**config.mk**
```make
export PLATFORM = asap7
export DESIGN_NAME = readout_sequencer
export DESIGN_NICKNAME = d
export VERILOG_FILES = /design/src/rtl/readout_sequencer_pkg.sv /design/src/rtl/readout_sequencer_byte_tx_slot.sv /design/src/rtl/readout_sequencer.sv
export SDC_FILE = /design/constraint.sdc
export NUM_CORES = 1
export LEC_CHECK = 0
export ABC_AREA = 0
export BUFFER_PORTS_ARGS = -buffer_cell BUFx2_ASAP7_75t_R
export CORE_MARGIN = 1.2
export CORE_UTILIZATION = 60
export CORNER = TC
export DETAILED_ROUTE_END_ITERATION = 10
export GPL_ROUTABILITY_DRIVEN = 1
export PLACE_DENSITY = 0.91
export SLEW_MARGIN = 10
export SYNTH_ARGS = -nofsm -noshare
export SYNTH_HDL_FRONTEND = slang
export SYNTH_SLANG_ARGS = --single-unit
```
**constraint.sdc**
```tcl
# times in ps, capacitances in fF
create_clock -name i_clk -period 590 [get_ports i_clk]
set_clock_uncertainty 15 [all_clocks]
set_input_delay 29.5 -clock i_clk [delete_from_list [all_inputs] [get_ports i_clk]]
set_output_delay 29.5 -clock i_clk [all_outputs]
set_load 1 [all_outputs]
```
**src/rtl/readout_sequencer_pkg.sv**
```systemverilog
// Shared definitions for the readout sequencer: the FSM state encoding and
// the default frame header byte and word limit.
package readout_sequencer_pkg;

  typedef enum logic [2:0] {
    ST_IDLE,
    ST_HEADER,
    ST_FETCH,
    ST_WAIT,
    ST_SEND,
    ST_TRAILER,
    ST_FINISH
  } state_e;

  localparam logic [7:0]  SYNC_BYTE_DEF = 8'hA5;
  localparam logic [15:0] MAX_WORDS_DEF = 16'hFFFF;

endpackage

```
**src/rtl/readout_sequencer_byte_tx_slot.sv**
```systemverilog
// Single-byte output holding register with a valid/ready handshake. A new byte
// may only be loaded when the slot is empty or its current byte is being taken.
module byte_tx_slot (
  input  logic       i_clk,
  input  logic       _mrst,
  input  logic       i_load,
  input  logic [7:0] i_load_byte,
  input  logic       i_ready,
  output logic [7:0] o_byte,
  output logic       o_valid,
  output logic       o_xfer
);

  logic [7:0] byte_q, byte_d;
  logic       valid_q, valid_d;

  assign o_xfer = valid_q & i_ready;

  always_comb begin
    byte_d  = byte_q;
    valid_d = valid_q;
    if (i_load) begin
      byte_d  = i_load_byte;
      valid_d = 1'b1;
    end else if (o_xfer) begin
      valid_d = 1'b0;
    end
  end

  always_ff @(posedge i_clk) begin
    if (!_mrst) begin
      byte_q  <= 8'h00;
      valid_q <= 1'b0;
    end else begin
      byte_q  <= byte_d;
      valid_q <= valid_d;
    end
  end

  assign o_byte  = byte_q;
  assign o_valid = valid_q;

endmodule

```
**src/rtl/readout_sequencer.sv**
```systemverilog
// Drains the capture FIFO into a byte stream framed as
// SYNC, {word bytes MSB first}*, count[15:8], count[7:0].
//
// state   | meaning
// IDLE    | waiting for i_start
// HEADER  | SYNC_BYTE presented
// FETCH   | decide: read next word or close the frame
// WAIT    | FIFO data arriving, latch it
// SEND    | four word bytes presented, MSB first
// TRAILER | word count presented, high byte first
// FINISH  | one-cycle o_done
module readout_sequencer
  import readout_sequencer_pkg::*;
#(
  parameter logic [7:0]  SYNC_BYTE = SYNC_BYTE_DEF,
  parameter logic [15:0] MAX_WORDS = MAX_WORDS_DEF
) (
  input  logic        i_clk,
  input  logic        _mrst,
  input  logic        i_start,
  input  logic        i_fifo_empty,
  output logic        o_fifo_rdreq,
  input  logic [31:0] i_fifo_q,
  output logic [7:0]  o_byte,
  output logic        o_byte_valid,
  input  logic        i_byte_ready,
  output logic        o_busy,
  output logic [15:0] o_word_count,
  output logic        o_done
);

  state_e      state_q, state_d;
  logic [15:0] cnt_q, cnt_d;
  logic [31:0] shreg_q, shreg_d;
  logic [1:0]  idx_q, idx_d;
  logic        load;
  logic [7:0]  load_byte;
  logic        xfer;
  logic        rdreq;

  byte_tx_slot u_slot (
    .i_clk       (i_clk),
    ._mrst       (_mrst),
    .i_load      (load),
    .i_load_byte (load_byte),
    .i_ready     (i_byte_ready),
    .o_byte      (o_byte),
    .o_valid     (o_byte_valid),
    .o_xfer      (xfer)
  );

  always_comb begin
    state_d   = state_q;
    cnt_d     = cnt_q;
    shreg_d   = shreg_q;
    idx_d     = idx_q;
    load      = 1'b0;
    load_byte = 8'h00;
    rdreq     = 1'b0;
    unique case (state_q)
      ST_IDLE: begin
        if (i_start) begin
          state_d   = ST_HEADER;
          cnt_d     = 16'h0000;
          load      = 1'b1;
          load_byte = SYNC_BYTE;
        end
      end
      ST_HEADER: begin
        if (xfer) state_d = ST_FETCH;
      end
      ST_FETCH: begin
        if (i_fifo_empty || (cnt_q == MAX_WORDS)) begin
          state_d   = ST_TRAILER;
          idx_d     = 2'd0;
          load      = 1'b1;
          load_byte = cnt_q[15:8];
        end else begin
          rdreq   = 1'b1;
          state_d = ST_WAIT;
        end
      end
      ST_WAIT: begin
        shreg_d   = i_fifo_q;
        cnt_d     = cnt_q + 16'd1;
        idx_d     = 2'd0;
        load      = 1'b1;
        load_byte = i_fifo_q[31:24];
        state_d   = ST_SEND;
      end
      ST_SEND: begin
        if (xfer) begin
          if (idx_q == 2'd3) begin
            state_d = ST_FETCH;
          end else begin
            // rotate so the next byte always sits at [31:24] after the move
            idx_d     = idx_q + 2'd1;
            shreg_d   = {shreg_q[23:0], shreg_q[31:24]};
            load      = 1'b1;
            load_byte = shreg_q[23:16];
          end
        end
      end
      ST_TRAILER: begin
        if (xfer) begin
          if (idx_q == 2'd0) begin
            idx_d     = 2'd1;
            load      = 1'b1;
            load_byte = cnt_q[7:0];
          end else begin
            state_d = ST_FINISH;
          end
        end
      end
      ST_FINISH: state_d = ST_IDLE;
      default:   state_d = ST_IDLE;
    endcase
  end

  always_ff @(posedge i_clk) begin
    if (!_mrst) begin
      state_q <= ST_IDLE;
      cnt_q   <= 16'h0000;
      shreg_q <= 32'h0000_0000;
      idx_q   <= 2'd0;
    end else begin
      state_q <= state_d;
      cnt_q   <= cnt_d;
      shreg_q <= shreg_d;
      idx_q   <= idx_d;
    end
  end

  assign o_fifo_rdreq = rdreq;
  assign o_busy       = (state_q != ST_IDLE);
  assign o_done       = (state_q == ST_FINISH);
  assign o_word_count = cnt_q;

endmodule

```
== Word level (Yosys, flattened, before mapping) ==
Index checks and enable logic that the tools add are counted.
Storage, ports and cells
  input port bits: 37
  output and inout bits: 28
  word-level logic and storage cells: 75
  register bits after elaboration: 62
Cells by class
  bitwise operators: 1
  reductions and logical operators: 12
  add/subtract/negate cells: 2
  equal/unequal tests: 17
  mux-type cells: 37
Operators by type and width (count)
  32-bit two-way mux: 2
  32-bit one-hot mux with 2 select lines: 1
  8-bit two-way mux: 6
  8-bit one-hot mux with 5 select lines: 1
  16-bit one-hot mux with 2 select lines: 1
  3-bit two-way mux: 7
  3-bit one-hot mux with 6 select lines: 1
  16-bit by 1-bit adder with 16-bit output, second input constant: 1
  16-bit equality test, second input constant: 1
  16-bit two-way mux: 1
  2-bit inequality test, second input constant: 6
  6-bit AND reduction: 2
  1-bit two-way mux: 10
  2-bit two-way mux: 5
  3-bit equality test, second input constant: 3
  2-bit one-hot mux with 4 select lines: 1
  3-bit by 2-bit equality test with 1-bit output, second input constant: 2
  2-bit by 1-bit inequality test with 1-bit output, second input constant: 3
  2-bit nonzero test: 3
  1-bit one-hot mux with 5 select lines: 1
  4-bit nonzero test: 1
  3-bit by 1-bit equality test with 1-bit output, second input constant: 1
  3-bit logical NOT: 1
  3-bit AND reduction: 1
  other kinds (7): 7

== Depth between registers and ports, before layout ==
Gate-level depths: netlist of the first run.
  depth in word-level cells: 5
  gate-level depth with buffers: 8

== By module ==
From an unflattened synthesis of the first run, not the netlist that was laid out.
Second synthesis, totals
  cell total of the unflattened synthesis: 417
  area, all modules: 51.307 µm²
By module, submodules not included
  readout_sequencer: area an instance 45.519 µm², cells each 370, times used 1
  byte_tx_slot: area an instance 5.788 µm², cells each 47, times used 1

== Worst setup path after synthesis of the first run ==
No wires, ideal clock.
  path kind: reg-to-reg
  from: reg cnt_q[3] (netlist: o_word_count[3])
  to: reg u_slot.byte_q[1] (netlist: u_slot.o_byte[1])
  arrival time: 283.2 ps
  setup slack: 271.8 ps
  stages on the path, launching flop included: 7
  buffers on the path: 1
  cells stage by stage: DFFHQNx1 > OR5x1 > OR3x1 > BUFx6f > OAI21x1 > AND3x1 > OA31x2
Between the ends
  word-level cells in the longest chain between the ends: 4
RTL lines
  start: declaration: line readout_sequencer.sv:33  | logic [15:0] cnt_q, cnt_d;
  start signal: assignment: line readout_sequencer.sv:128  | cnt_q <= cnt_d;
  16-bit equality test *: line readout_sequencer.sv:73  | if (i_fifo_empty || (cnt_q == MAX_WORDS)) begin
  1-bit logical OR *: line readout_sequencer.sv:73
  8-bit two-way mux / 1-bit two-way mux (equally long branches): line readout_sequencer.sv:73
  8-bit one-hot mux with 5 select lines / 1-bit one-hot mux with 5 select lines (equally long branches): line readout_sequencer.sv:60  | unique case (state_q)
  end signal: assignment: line readout_sequencer_byte_tx_slot.sv:35  | byte_q <= byte_d;
  end: declaration: line readout_sequencer_byte_tx_slot.sv:14  | logic [7:0] byte_q, byte_d;
Every way passes the cells marked *; elsewhere a longest branch is shown, timed or not.
A chain may end at the register's enable or synchronous reset.

== Worst setup path after layout of the first run ==
  from: reg state_q[2]
  to: reg shreg_q[4]
Between the ends
  word-level cells in the longest chain between the ends: 3
RTL lines
  start: declaration: line readout_sequencer.sv:32  | state_e state_q, state_d;
  start signal: assignment: line readout_sequencer.sv:127  | state_q <= state_d;
  3-bit equality test / 3-bit by 2-bit equality test with 1-bit output (equally long branches): line readout_sequencer.sv:60
  2-bit inequality test (no source line) (tied with other cells)
  3-bit AND reduction (no source line)
  end signal: assignment: line readout_sequencer.sv:129  | shreg_q <= shreg_d;
  end: declaration: line readout_sequencer.sv:34  | logic [31:0] shreg_q, shreg_d;
Several ways; a longest one is shown, not always the timed one.

==> results of run 1 <==
worst max-delay path: cells and delay by family (launching register included):
family	cells	cell delay (ps)
AO/OA/AOI/OAI	1	31
buffers and inverters	2	139
flip-flops	1	91
AND/OR/NAND/NOR	3	147
metal layers:
metal  GRT usage [%]  up-vias  wire length (um)
M1                 -     1659                 -
M7                 0        -                 0
M2              23.2     2236               400
M5              3.37        0                50
M6                 0        0                 0
M4              3.38       53               143
M3              18.2      358               532
Yosys cell counts:
| cell | instances | share of area (%) |
|---|---|---|
| MAJx2 | 1 | 0.26 |
| OAI21x1 | 6 | 1.4 |
| AO221x1 | 1 | 0.28 |
| BUFx4f | 1 | 0.23 |
| INVx1 | 41 | 3.5 |
| AND5x1 | 3 | 0.68 |
| AND3x1 | 23 | 3.9 |
| NOR3x1 | 1 | 0.31 |
| OR5x1 | 4 | 0.91 |
| AND2x2 | 9 | 1.5 |
| OR4x1 | 5 | 0.99 |
| OAI22x1 | 1 | 0.28 |
| OR3x1 | 21 | 3.6 |
| AOI221x1 | 1 | 0.40 |
| NOR2x1 | 39 | 6.6 |
| AND4x1 | 4 | 0.79 |
| OA211x2 | 49 | 11 |
| OA31x2 | 4 | 1.7 |
| AO32x1 | 8 | 1.8 |
| AO211x2 | 4 | 1.8 |
| OA21x2 | 15 | 3.0 |
| AOI21x1 | 3 | 0.68 |
| DFFHQNx1 | 62 | 35 |
| BUFx2 | 27 | 3.8 |
| OR2x2 | 4 | 0.68 |
| AO21x1 | 47 | 8.0 |
| BUFx6f | 1 | 0.28 |
| NAND2x1 | 34 | 5.8 |
| BUFx3 | 1 | 0.17 |
| NAND3x1 | 1 | 0.31 |
cells by family (layout without fill, tap and decap cells):
kind of cell / Yosys count / after routing / share of synthesized area [%]
AND/OR/NAND/NOR: 148 / 148 / 26.1
adder cells (fa/ha/maj): 1 / 1 / 0.255
flip-flops: 62 / 62 / 35.2
buffers and inverters: 71 / 156 / 8.00
AO/OA/AOI/OAI: 139 / 139 / 30.4
where the power goes:
| group | switching [uW] | internal (uW) |
|---|---|---|
| clock | 45.1 | 48.9 |
| combinational | 37.7 | 37.1 |
| sequential | 7.34 | 135 |
worst paths after layout:
check | from | to | slack, ps | cells past startpoint
worst max-delay path | state_q[2]$_SDFFE_PN0P_ | shreg_q[4]$_SDFFE_PN0P_ | 143 | 6
worst min-delay path | i_fifo_q[27] | u_slot.o_byte[3]$_SDFFE_PN0P_ | 11 | 4
worst max register to register | state_q[2]$_SDFFE_PN0P_ | shreg_q[4]$_SDFFE_PN0P_ | 143 | 6
worst min register to register | idx_q[1]$_SDFFE_PN0P_ | idx_q[1]$_SDFFE_PN0P_ | 55 | 1
sequential cells by signal, summed over array words and instances, names as in the netlist:
| signal | flops |
|---|---|
| u_slot.o_byte | 8 |
| u_slot.o_valid | 1 |
| o_word_count | 16 |
| state_q | 3 |
| shreg_q | 32 |
| idx_q | 2 |
per-stage QoR:
step           power, uW  worst slack (ps)
3_3_place_gp         218               165
3_5_place_dp         219               153
5_1_grt              319               125
4_1_cts              309               152
6_report             312               143
2_1_floorplan        207               272
final cells by class:
| class | instances | area share (%) |
|---|---|---|
| Clock buffer | 14 | 2.74 |
| Inverter | 41 | 2.99 |
| Sequential cell | 62 | 30.1 |
| Timing Repair Buffer | 100 | 12.2 |
| Multi-Input combinational cell | 288 | 48.6 |
| Tap cell | 66 | 3.20 |
| Clock inverter | 1 | 0.121 |
==> run_results.csv, run 1 <==
group,metric,value,unit
timing,fin_crit,447,ps
route,drt-vias-per-instance,7.53,
floorplanning,fp-row-count,33,
clocking,cts_made_buffers,9,
cells_and_area,fin_util,73.4,%
cells_and_area,num-nets-final,539,
placement,gp_congestion,0.585,
clocking,cts_buffer_depth,2,
synth,synth_area_per_cell,0.122,um^2
cells_and_area,drive_gt1_share,39.7,%
clocking,cts_root_buf,"BUFx2",
floorplanning,fp.dieW,11.7,um
timing,fmax,2.23,GHz
placement,dp_cells,524,
grt,track_usage,9.83,%
floorplanning,pin_count,65,
timing,final-hold-violation-count,0,
job,max_cap_viol_count,0,
grt,grt_pass1_vias,3751,
critical_path,max_stage_delay,96,ps
pwr,leakage,0.0548,uW
route,vias,4306,
clocking,htree_levels,3,
synth,synth_fp_nets,458,
cells_and_area,final_cells,572,
grt,grt_pass1_wl,1740,um
timing,rsz0062_at_grt,"no",
critical_path,crit_path_end_kind,"flop",
timing,slew_viol_final,0,
placement,port_buffers,64,
timing,finalSetupTns,0,ps
worst_hold_path,hold_class,"in -> reg",
clocking,clkSlewWorstSetupHoldPaths,33,ps
route,post_drt_wl_per_cell,1.97,um
pwr,irDropWorstVdd,1.73,mV
cells_and_area,layout-area-overhead-vs-synth,16.8,%
synth,ys_types,30,
synth,synthCells,421,
floorplanning,die_h,11.7,um
clocking,cts_setup_buffers,0,
cells_and_area,diodes,0,
clocking,cts_resized,0,
clocking,hold_buffers,25,
grt,gr-total-overflow,0,
critical_path,arrival,483,ps
placement,dp_hpwl,784,um
critical_path,path_max_fanout,56,
cells_and_area,multi_input_area,29.2,um^2
route,wl,1130,um
route,ant_nets,0,
clocking,cts_sinks,62,
timing,finalSetupViolCount,0,
synth,yosys_warnings,1,
placement,dpl-instance-area,55.9,um^2
critical_path,critPathKind,"reg -> reg",
route,post-route-drc-count,0,
pwr,power_density,5190,nW/um^2
synth,synth_seq_cells,62,
timing,relSlewSlack,41.3,%
cells_and_area,final_cell_mix,"BUFx2, DFFHQNx1, OA211x2",
clocking,clk_latency,65,ps
route,dr.pass1.iters,4,
timing,fin_crit_sh,75.8,%
cells_and_area,ff_latch_area,18.1,um^2
synth,syn-cell-area,51.4,um^2
timing,tightest_slew,188,ps
critical_path,path_cells,"INVx1 -> AND5x1 -> NOR2x1 -> BUFx3 -> NAND2x1 -> OA211x2",
cells_and_area,fillers,387,
synth,ys_seq_area_share,35.2,%
critical_path,timing.critical_path.from_type,"flop",
critical_path,worstPathRequired,625,ps
cells_and_area,final_common_cell,"BUFx2",
floorplanning,core,81.8,um^2
critical_path,slowest_stage,"AND5x1",
grt,grt_max_degree,60,
timing,whs,10.8,ps
floorplanning,initial_core_util,62.8,%
run_status,status,"finished, final reports clean",
cells_and_area,fin_area,60.1,um^2
floorplanning,die-area,136,um^2
route,first_iter_violations,254,
clocking,cts_tree,"done",
Note: power is estimated with default switching activity, not from simulation.
==> run 2, diff against run 1 <==
--- a/config.mk
+++ b/config.mk
@@ -8,11 +8,11 @@
 export ABC_AREA = 0
 export BUFFER_PORTS_ARGS = -buffer_cell BUFx2_ASAP7_75t_R
 export CORE_MARGIN = 1.2
-export CORE_UTILIZATION = 60
+export CORE_UTILIZATION = 57
 export CORNER = TC
 export DETAILED_ROUTE_END_ITERATION = 10
 export GPL_ROUTABILITY_DRIVEN = 1
-export PLACE_DENSITY = 0.91
+export PLACE_DENSITY = 0.88
 export SLEW_MARGIN = 10
 export SYNTH_ARGS = -nofsm -noshare
 export SYNTH_HDL_FRONTEND = slang
==> constraint.sdc (replaced) <==
# times in ps, capacitances in fF
create_clock -name i_clk -period 456 [get_ports i_clk]
set_clock_uncertainty 15 [all_clocks]
set_input_delay 22.8 -clock i_clk [delete_from_list [all_inputs] [get_ports i_clk]]
set_output_delay 22.8 -clock i_clk [all_outputs]
set_load 1 [all_outputs]
==> run_results.csv, run 2 (synthesis gave the netlist of run 1 again) <==
group,metric,value,unit
job,max_cap_viol_count,0,
clocking,cts_buffer_depth,2,
cells_and_area,layout-area-overhead-vs-synth,18.1,%
route,ant_nets,0,
pwr,leakage,0.0558,uW
clocking,clkSlewWorstSetupHoldPaths,33,ps
worst_hold_path,hold_class,"in -> reg",
cells_and_area,final_cell_mix,"BUFx2, DFFHQNx1, OA211x2",
grt,track_usage,10.1,%
timing,fin_crit_sh,85.9,%
timing,finalSetupViolCount,0,
clocking,cts_setup_buffers,0,
clocking,cts_made_buffers,9,
critical_path,crit_path_end_kind,"output pin",
clocking,hold_buffers,34,
clocking,cts_root_buf,"BUFx2",
placement,port_buffers,64,
cells_and_area,ff_latch_area,18.1,um^2
timing,fmax,2.55,GHz
floorplanning,die-area,141,um^2
cells_and_area,num-nets-final,546,
floorplanning,die_h,11.9,um
critical_path,arrival,354,ps
timing,finalSetupTns,0,ps
critical_path,slowest_stage,"DFFHQNx1",
timing,rsz0062_at_grt,"no",
cells_and_area,fin_util,69.9,%
worst_hold_path,hold_depth,4,
cells_and_area,fillers,441,
grt,grt_max_degree,58,
run_status,status,"finished, final reports clean",
critical_path,reg2reg_depth,5,
route,wl,1150,um
cells_and_area,multi_input_area,29.2,um^2
floorplanning,pin_count,65,
grt,grt_pass1_wl,1820,um
grt,gr-total-overflow,0,
route,dr.pass1.iters,6,
clocking,htree_levels,3,
cells_and_area,final_common_cell,"BUFx2",
cells_and_area,largest_register_ffs,32,
cells_and_area,largest-register,"shreg_q",
cells_and_area,drive_gt1_share,40.7,%
critical_path,critPathKind,"reg -> out",
floorplanning,core,86.8,um^2
timing,final-hold-violation-count,0,
floorplanning,fp.dieW,11.9,um
route,drt-vias-per-instance,7.33,
placement,dp_hpwl,810,um
route,post-route-drc-count,0,
critical_path,worstPathRequired,418,ps
clocking,cts_sinks,62,
critical_path,path_cells,"OR5x1 -> OR3x1 -> OA211x2 -> BUFx2",
cells_and_area,diodes,0,
critical_path,max_stage_delay,71,ps
pwr,power_density,6600,nW/um^2
clocking,cts_tree,"done",
grt,grt_pass1_vias,3917,
critical_path,path_max_fanout,12,
timing,tightest_slew,130,ps
critical_path,reg2reg_slack,90,ps
route,vias,4264,
route,first_iter_violations,182,
floorplanning,initial_core_util,59.2,%
timing,fin_crit,392,ps
floorplanning,fp-row-count,34,
placement,gp_congestion,0.612,
clocking,cts_resized,0,
critical_path,timing.critical_path.from_type,"flop",
timing,slew_viol_final,0,
route,post_drt_wl_per_cell,1.97,um
pwr,irDropWorstVdd,2.01,mV
timing,relSlewSlack,59.4,%
clocking,clk_latency,64,ps
-- run 2: area by class of cell --
cell class / instances / share of cell area (%)
well taps: 68 / 3.27
flip-flops and latches: 62 / 29.8
clock inverters: 1 / 0.120
inverters: 41 / 2.96
clock buffers: 15 / 2.59
repair buffers: 107 / 13.1
multi-input cells: 288 / 48.1
-- run 2: routing by layer --
| metal | track usage, % | up-vias | routed length (um) |
|---|---|---|---|
| M1 | - | 1674 | - |
| M2 | 23.6 | 2195 | 409 |
| M3 | 19.2 | 343 | 533 |
| M4 | 3.11 | 52 | 161 |
| M5 | 3.45 | 0 | 45 |
| M6 | 0 | 0 | 0 |
| M7 | 0 | - | 0 |
-- run 2: worst paths after layout --
| check | endpoint | startpoint |
|---|---|---|
| hold / removal | u_slot.o_byte[3]$_SDFFE_PN0P_ | i_fifo_q[27] |
| hold reg to reg | idx_q[1]$_SDFFE_PN0P_ | idx_q[1]$_SDFFE_PN0P_ |
| setup / recovery | o_fifo_rdreq | o_word_count[3]$_SDFFE_PN0P_ |
| setup reg to reg | u_slot.o_byte[7]$_SDFFE_PN0P_ | o_word_count[3]$_SDFFE_PN0P_ |
-- run 2: through the flow --
stage | hold WS, ps | area (um^2) | setup slack [ps] | total power [uW] | cells
floorplan | 39.2 | 51.4 | 138 | 268 | 421
detailed placement | 55.3 | 56.5 | 99.7 | 285 | 531
global placement | 55.1 | 56.5 | 106 | 283 | 531
finish | 5.53 | 60.7 | 64.4 | 401 | 582
global route | 1.56 | 60.7 | 50.4 | 412 | 582
CTS | 4.23 | 60.6 | 66.2 | 400 | 581
-- run 2: critical path: cells and delay by family (launching register included) --
| kind | cells | cell delay, ps |
|---|---|---|
| AO/OA/AOI/OAI | 1 | 53 |
| flip-flops | 1 | 71 |
| buffers and inverters | 1 | 25 |
| AND/OR/NAND/NOR | 2 | 137 |
-- run 2: power breakdown --
part / internal, uW / switching, uW / total (uW)
sequential: 175 / 8.79 / 184
combinational: 48.9 / 50.6 / 99.6
clock: 57.9 / 59.1 / 117
total: 282 / 119 / 401
==> run 3, diff against run 2 <==
--- a/config.mk
+++ b/config.mk
@@ -13,6 +13,7 @@
 export DETAILED_ROUTE_END_ITERATION = 10
 export GPL_ROUTABILITY_DRIVEN = 1
 export PLACE_DENSITY = 0.88
+export REMOVE_ABC_BUFFERS = 1
 export SLEW_MARGIN = 10
 export SYNTH_ARGS = -nofsm -noshare
 export SYNTH_HDL_FRONTEND = slang
==> run_results.csv, run 3 (synthesis gave the netlist of run 1 again) <==
group,metric,value,unit
run_status,status,"finished, final reports clean",
worst_hold_path,worstHoldStart,"_mrst",
route,post-route-drc-count,0,
cells_and_area,largest-register,"shreg_q",
worst_hold_path,hold_class,"in -> reg",
floorplanning,die_h,11.9,um
critical_path,timing.critical_path.from_type,"flop",
critical_path,timing.rr.start,"state_q[0]$_SDFFE_PN0P_",
critical_path,max_stage_delay,72,ps
timing,finalSetupTns,0,ps
worst_hold_path,hold_end,"o_word_count[12]$_SDFFE_PN0P_",
cells_and_area,final_cell_mix,"BUFx2, DFFHQNx1, OA211x2",
route,dr.pass1.iters,4,
timing,rsz0062_at_grt,"no",
grt,grt_pass1_wl,1770,um
clocking,cts_setup_buffers,0,
critical_path,path_max_fanout,12,
route,first_iter_violations,100,
route,vias,4301,
clocking,clk_latency,63,ps
clocking,htree_levels,3,
cells_and_area,multi_input_area,29.2,um^2
cells_and_area,num-nets-final,549,
timing,finalSetupViolCount,0,
pwr,irDropWorstVdd,3.23,mV
cells_and_area,layout-area-overhead-vs-synth,18.9,%
floorplanning,fp-row-count,34,
route,wl,1120,um
grt,grt_max_degree,58,
timing,setup_ws,63.6,ps
timing,tightest_slew,150,ps
clocking,cts_resized,0,
critical_path,path_cells,"OR5x1 -> OR3x1 -> OA211x2 -> BUFx2",
critical_path,arrival,355,ps
clocking,cts_made_buffers,9,
placement,pre_cts_ws,95.8,ps
route,ant_nets,0,
cells_and_area,fin_area,61.1,um^2
pwr,finalPower,408,uW
floorplanning,pin_count,65,
critical_path,worstPathRequired,418,ps
timing,fin_crit,392,ps
critical_path,crit_path_end_kind,"output pin",
clocking,cts_root_buf,"BUFx2",
placement,port_buffers,64,
grt,track_usage,9.68,%
cells_and_area,diodes,0,
timing,fin_crit_sh,86.1,%
timing,fmax,2.55,GHz
clocking,cts_buffer_depth,2,
critical_path,critPathKind,"reg -> out",
placement,gp_congestion,0.537,
pwr,power_density,6670,nW/um^2
critical_path,crit_buf_inv,1,
floorplanning,fp.dieW,11.9,um
critical_path,reg2reg_depth,6,
cells_and_area,drive_gt1_share,41.0,%
placement,dp_hpwl,783,um
timing,relSlewSlack,53.1,%
cells_and_area,ff_latch_area,18.1,um^2
worst_hold_path,hold_depth,4,
grt,grt_pass1_vias,3840,
critical_path,crit_family,"simple AND/OR/NAND/NOR gates",
critical_path,reg2reg_slack,81,ps
cells_and_area,largest_register_ffs,32,
timing,slew_viol_final,0,
pwr,leakage,0.0566,uW
critical_path,regToRegEndpoint,"shreg_q[28]$_SDFFE_PN0P_",
floorplanning,initial_core_util,59.2,%
job,max_cap_viol_count,0,
clocking,clkSlewWorstSetupHoldPaths,34,ps
cells_and_area,final_common_cell,"BUFx2",
route,drt-vias-per-instance,7.35,
clocking,cts_sinks,62,
clocking,cts_tree,"done",
floorplanning,die-area,141,um^2
critical_path,slowest_stage,"DFFHQNx1",
placement,dpl-instance-area,56.6,um^2
cells_and_area,fillers,448,
grt,gr-total-overflow,0,
timing,final-hold-violation-count,0,
floorplanning,core,86.8,um^2
clocking,hold_buffers,34,
route,post_drt_wl_per_cell,1.91,um
critical_path,crit_cells,4,
==> run 3: power breakdown <==
part	internal [uW]	switching (uW)
clock	61.6	61.8
sequential	175	8.61
combinational	49.5	50.8
==> run 3: worst max path at each step <==
stage | from | to | slack [ps]
floorplan | state_q[1]$_SDFFE_PN0P_ | shreg_q[0]$_SDFFE_PN0P_ | -59
global placement | o_word_count[3]$_SDFFE_PN0P_ | u_slot.o_byte[6]$_SDFFE_PN0P_ | 98
detailed placement | o_word_count[3]$_SDFFE_PN0P_ | u_slot.o_byte[0]$_SDFFE_PN0P_ | 96
CTS | o_word_count[3]$_SDFFE_PN0P_ | o_fifo_rdreq | 63
global route | o_word_count[3]$_SDFFE_PN0P_ | o_fifo_rdreq | 52
finish | o_word_count[3]$_SDFFE_PN0P_ | o_fifo_rdreq | 64
==> run 3: metal layers <==
layer / wire, um / track usage, %
M2: 399 / 21.7
M4: 135 / 2.85
M5: 43 / 3.09
M3: 542 / 19.5
M7: 0 / 0
M6: 0 / 0
==> run 3: cell type report <==
class,count,share of cell area [%]
Clock buffer,13,2.51
Clock inverter,3,0.406
Inverter,41,2.93
Multi-Input combinational cell,288,47.8
Sequential cell,62,29.6
Tap cell,68,3.25
Timing Repair Buffer,110,13.5
==> run 3: per-stage QoR <==
stage | hold slack, ps | cells | util [%]
after CTS | 1.89 | 582 | 70.2
after global routing | 1.05 | 585 | 70.4
after floorplan | 9.65 | 391 | -
after detailed placement | 56.2 | 532 | 65.3
after global placement | 54.8 | 532 | 65.3
final | 4.65 | 585 | 70.4
==> run 3: tightest hold or removal path, delay by kind of cell <==
| kind | cells | cell delay (ps) |
|---|---|---|
| buffers and inverters | 3 | 61 |
| AOI/OAI and AO/OA | 1 | 15 |
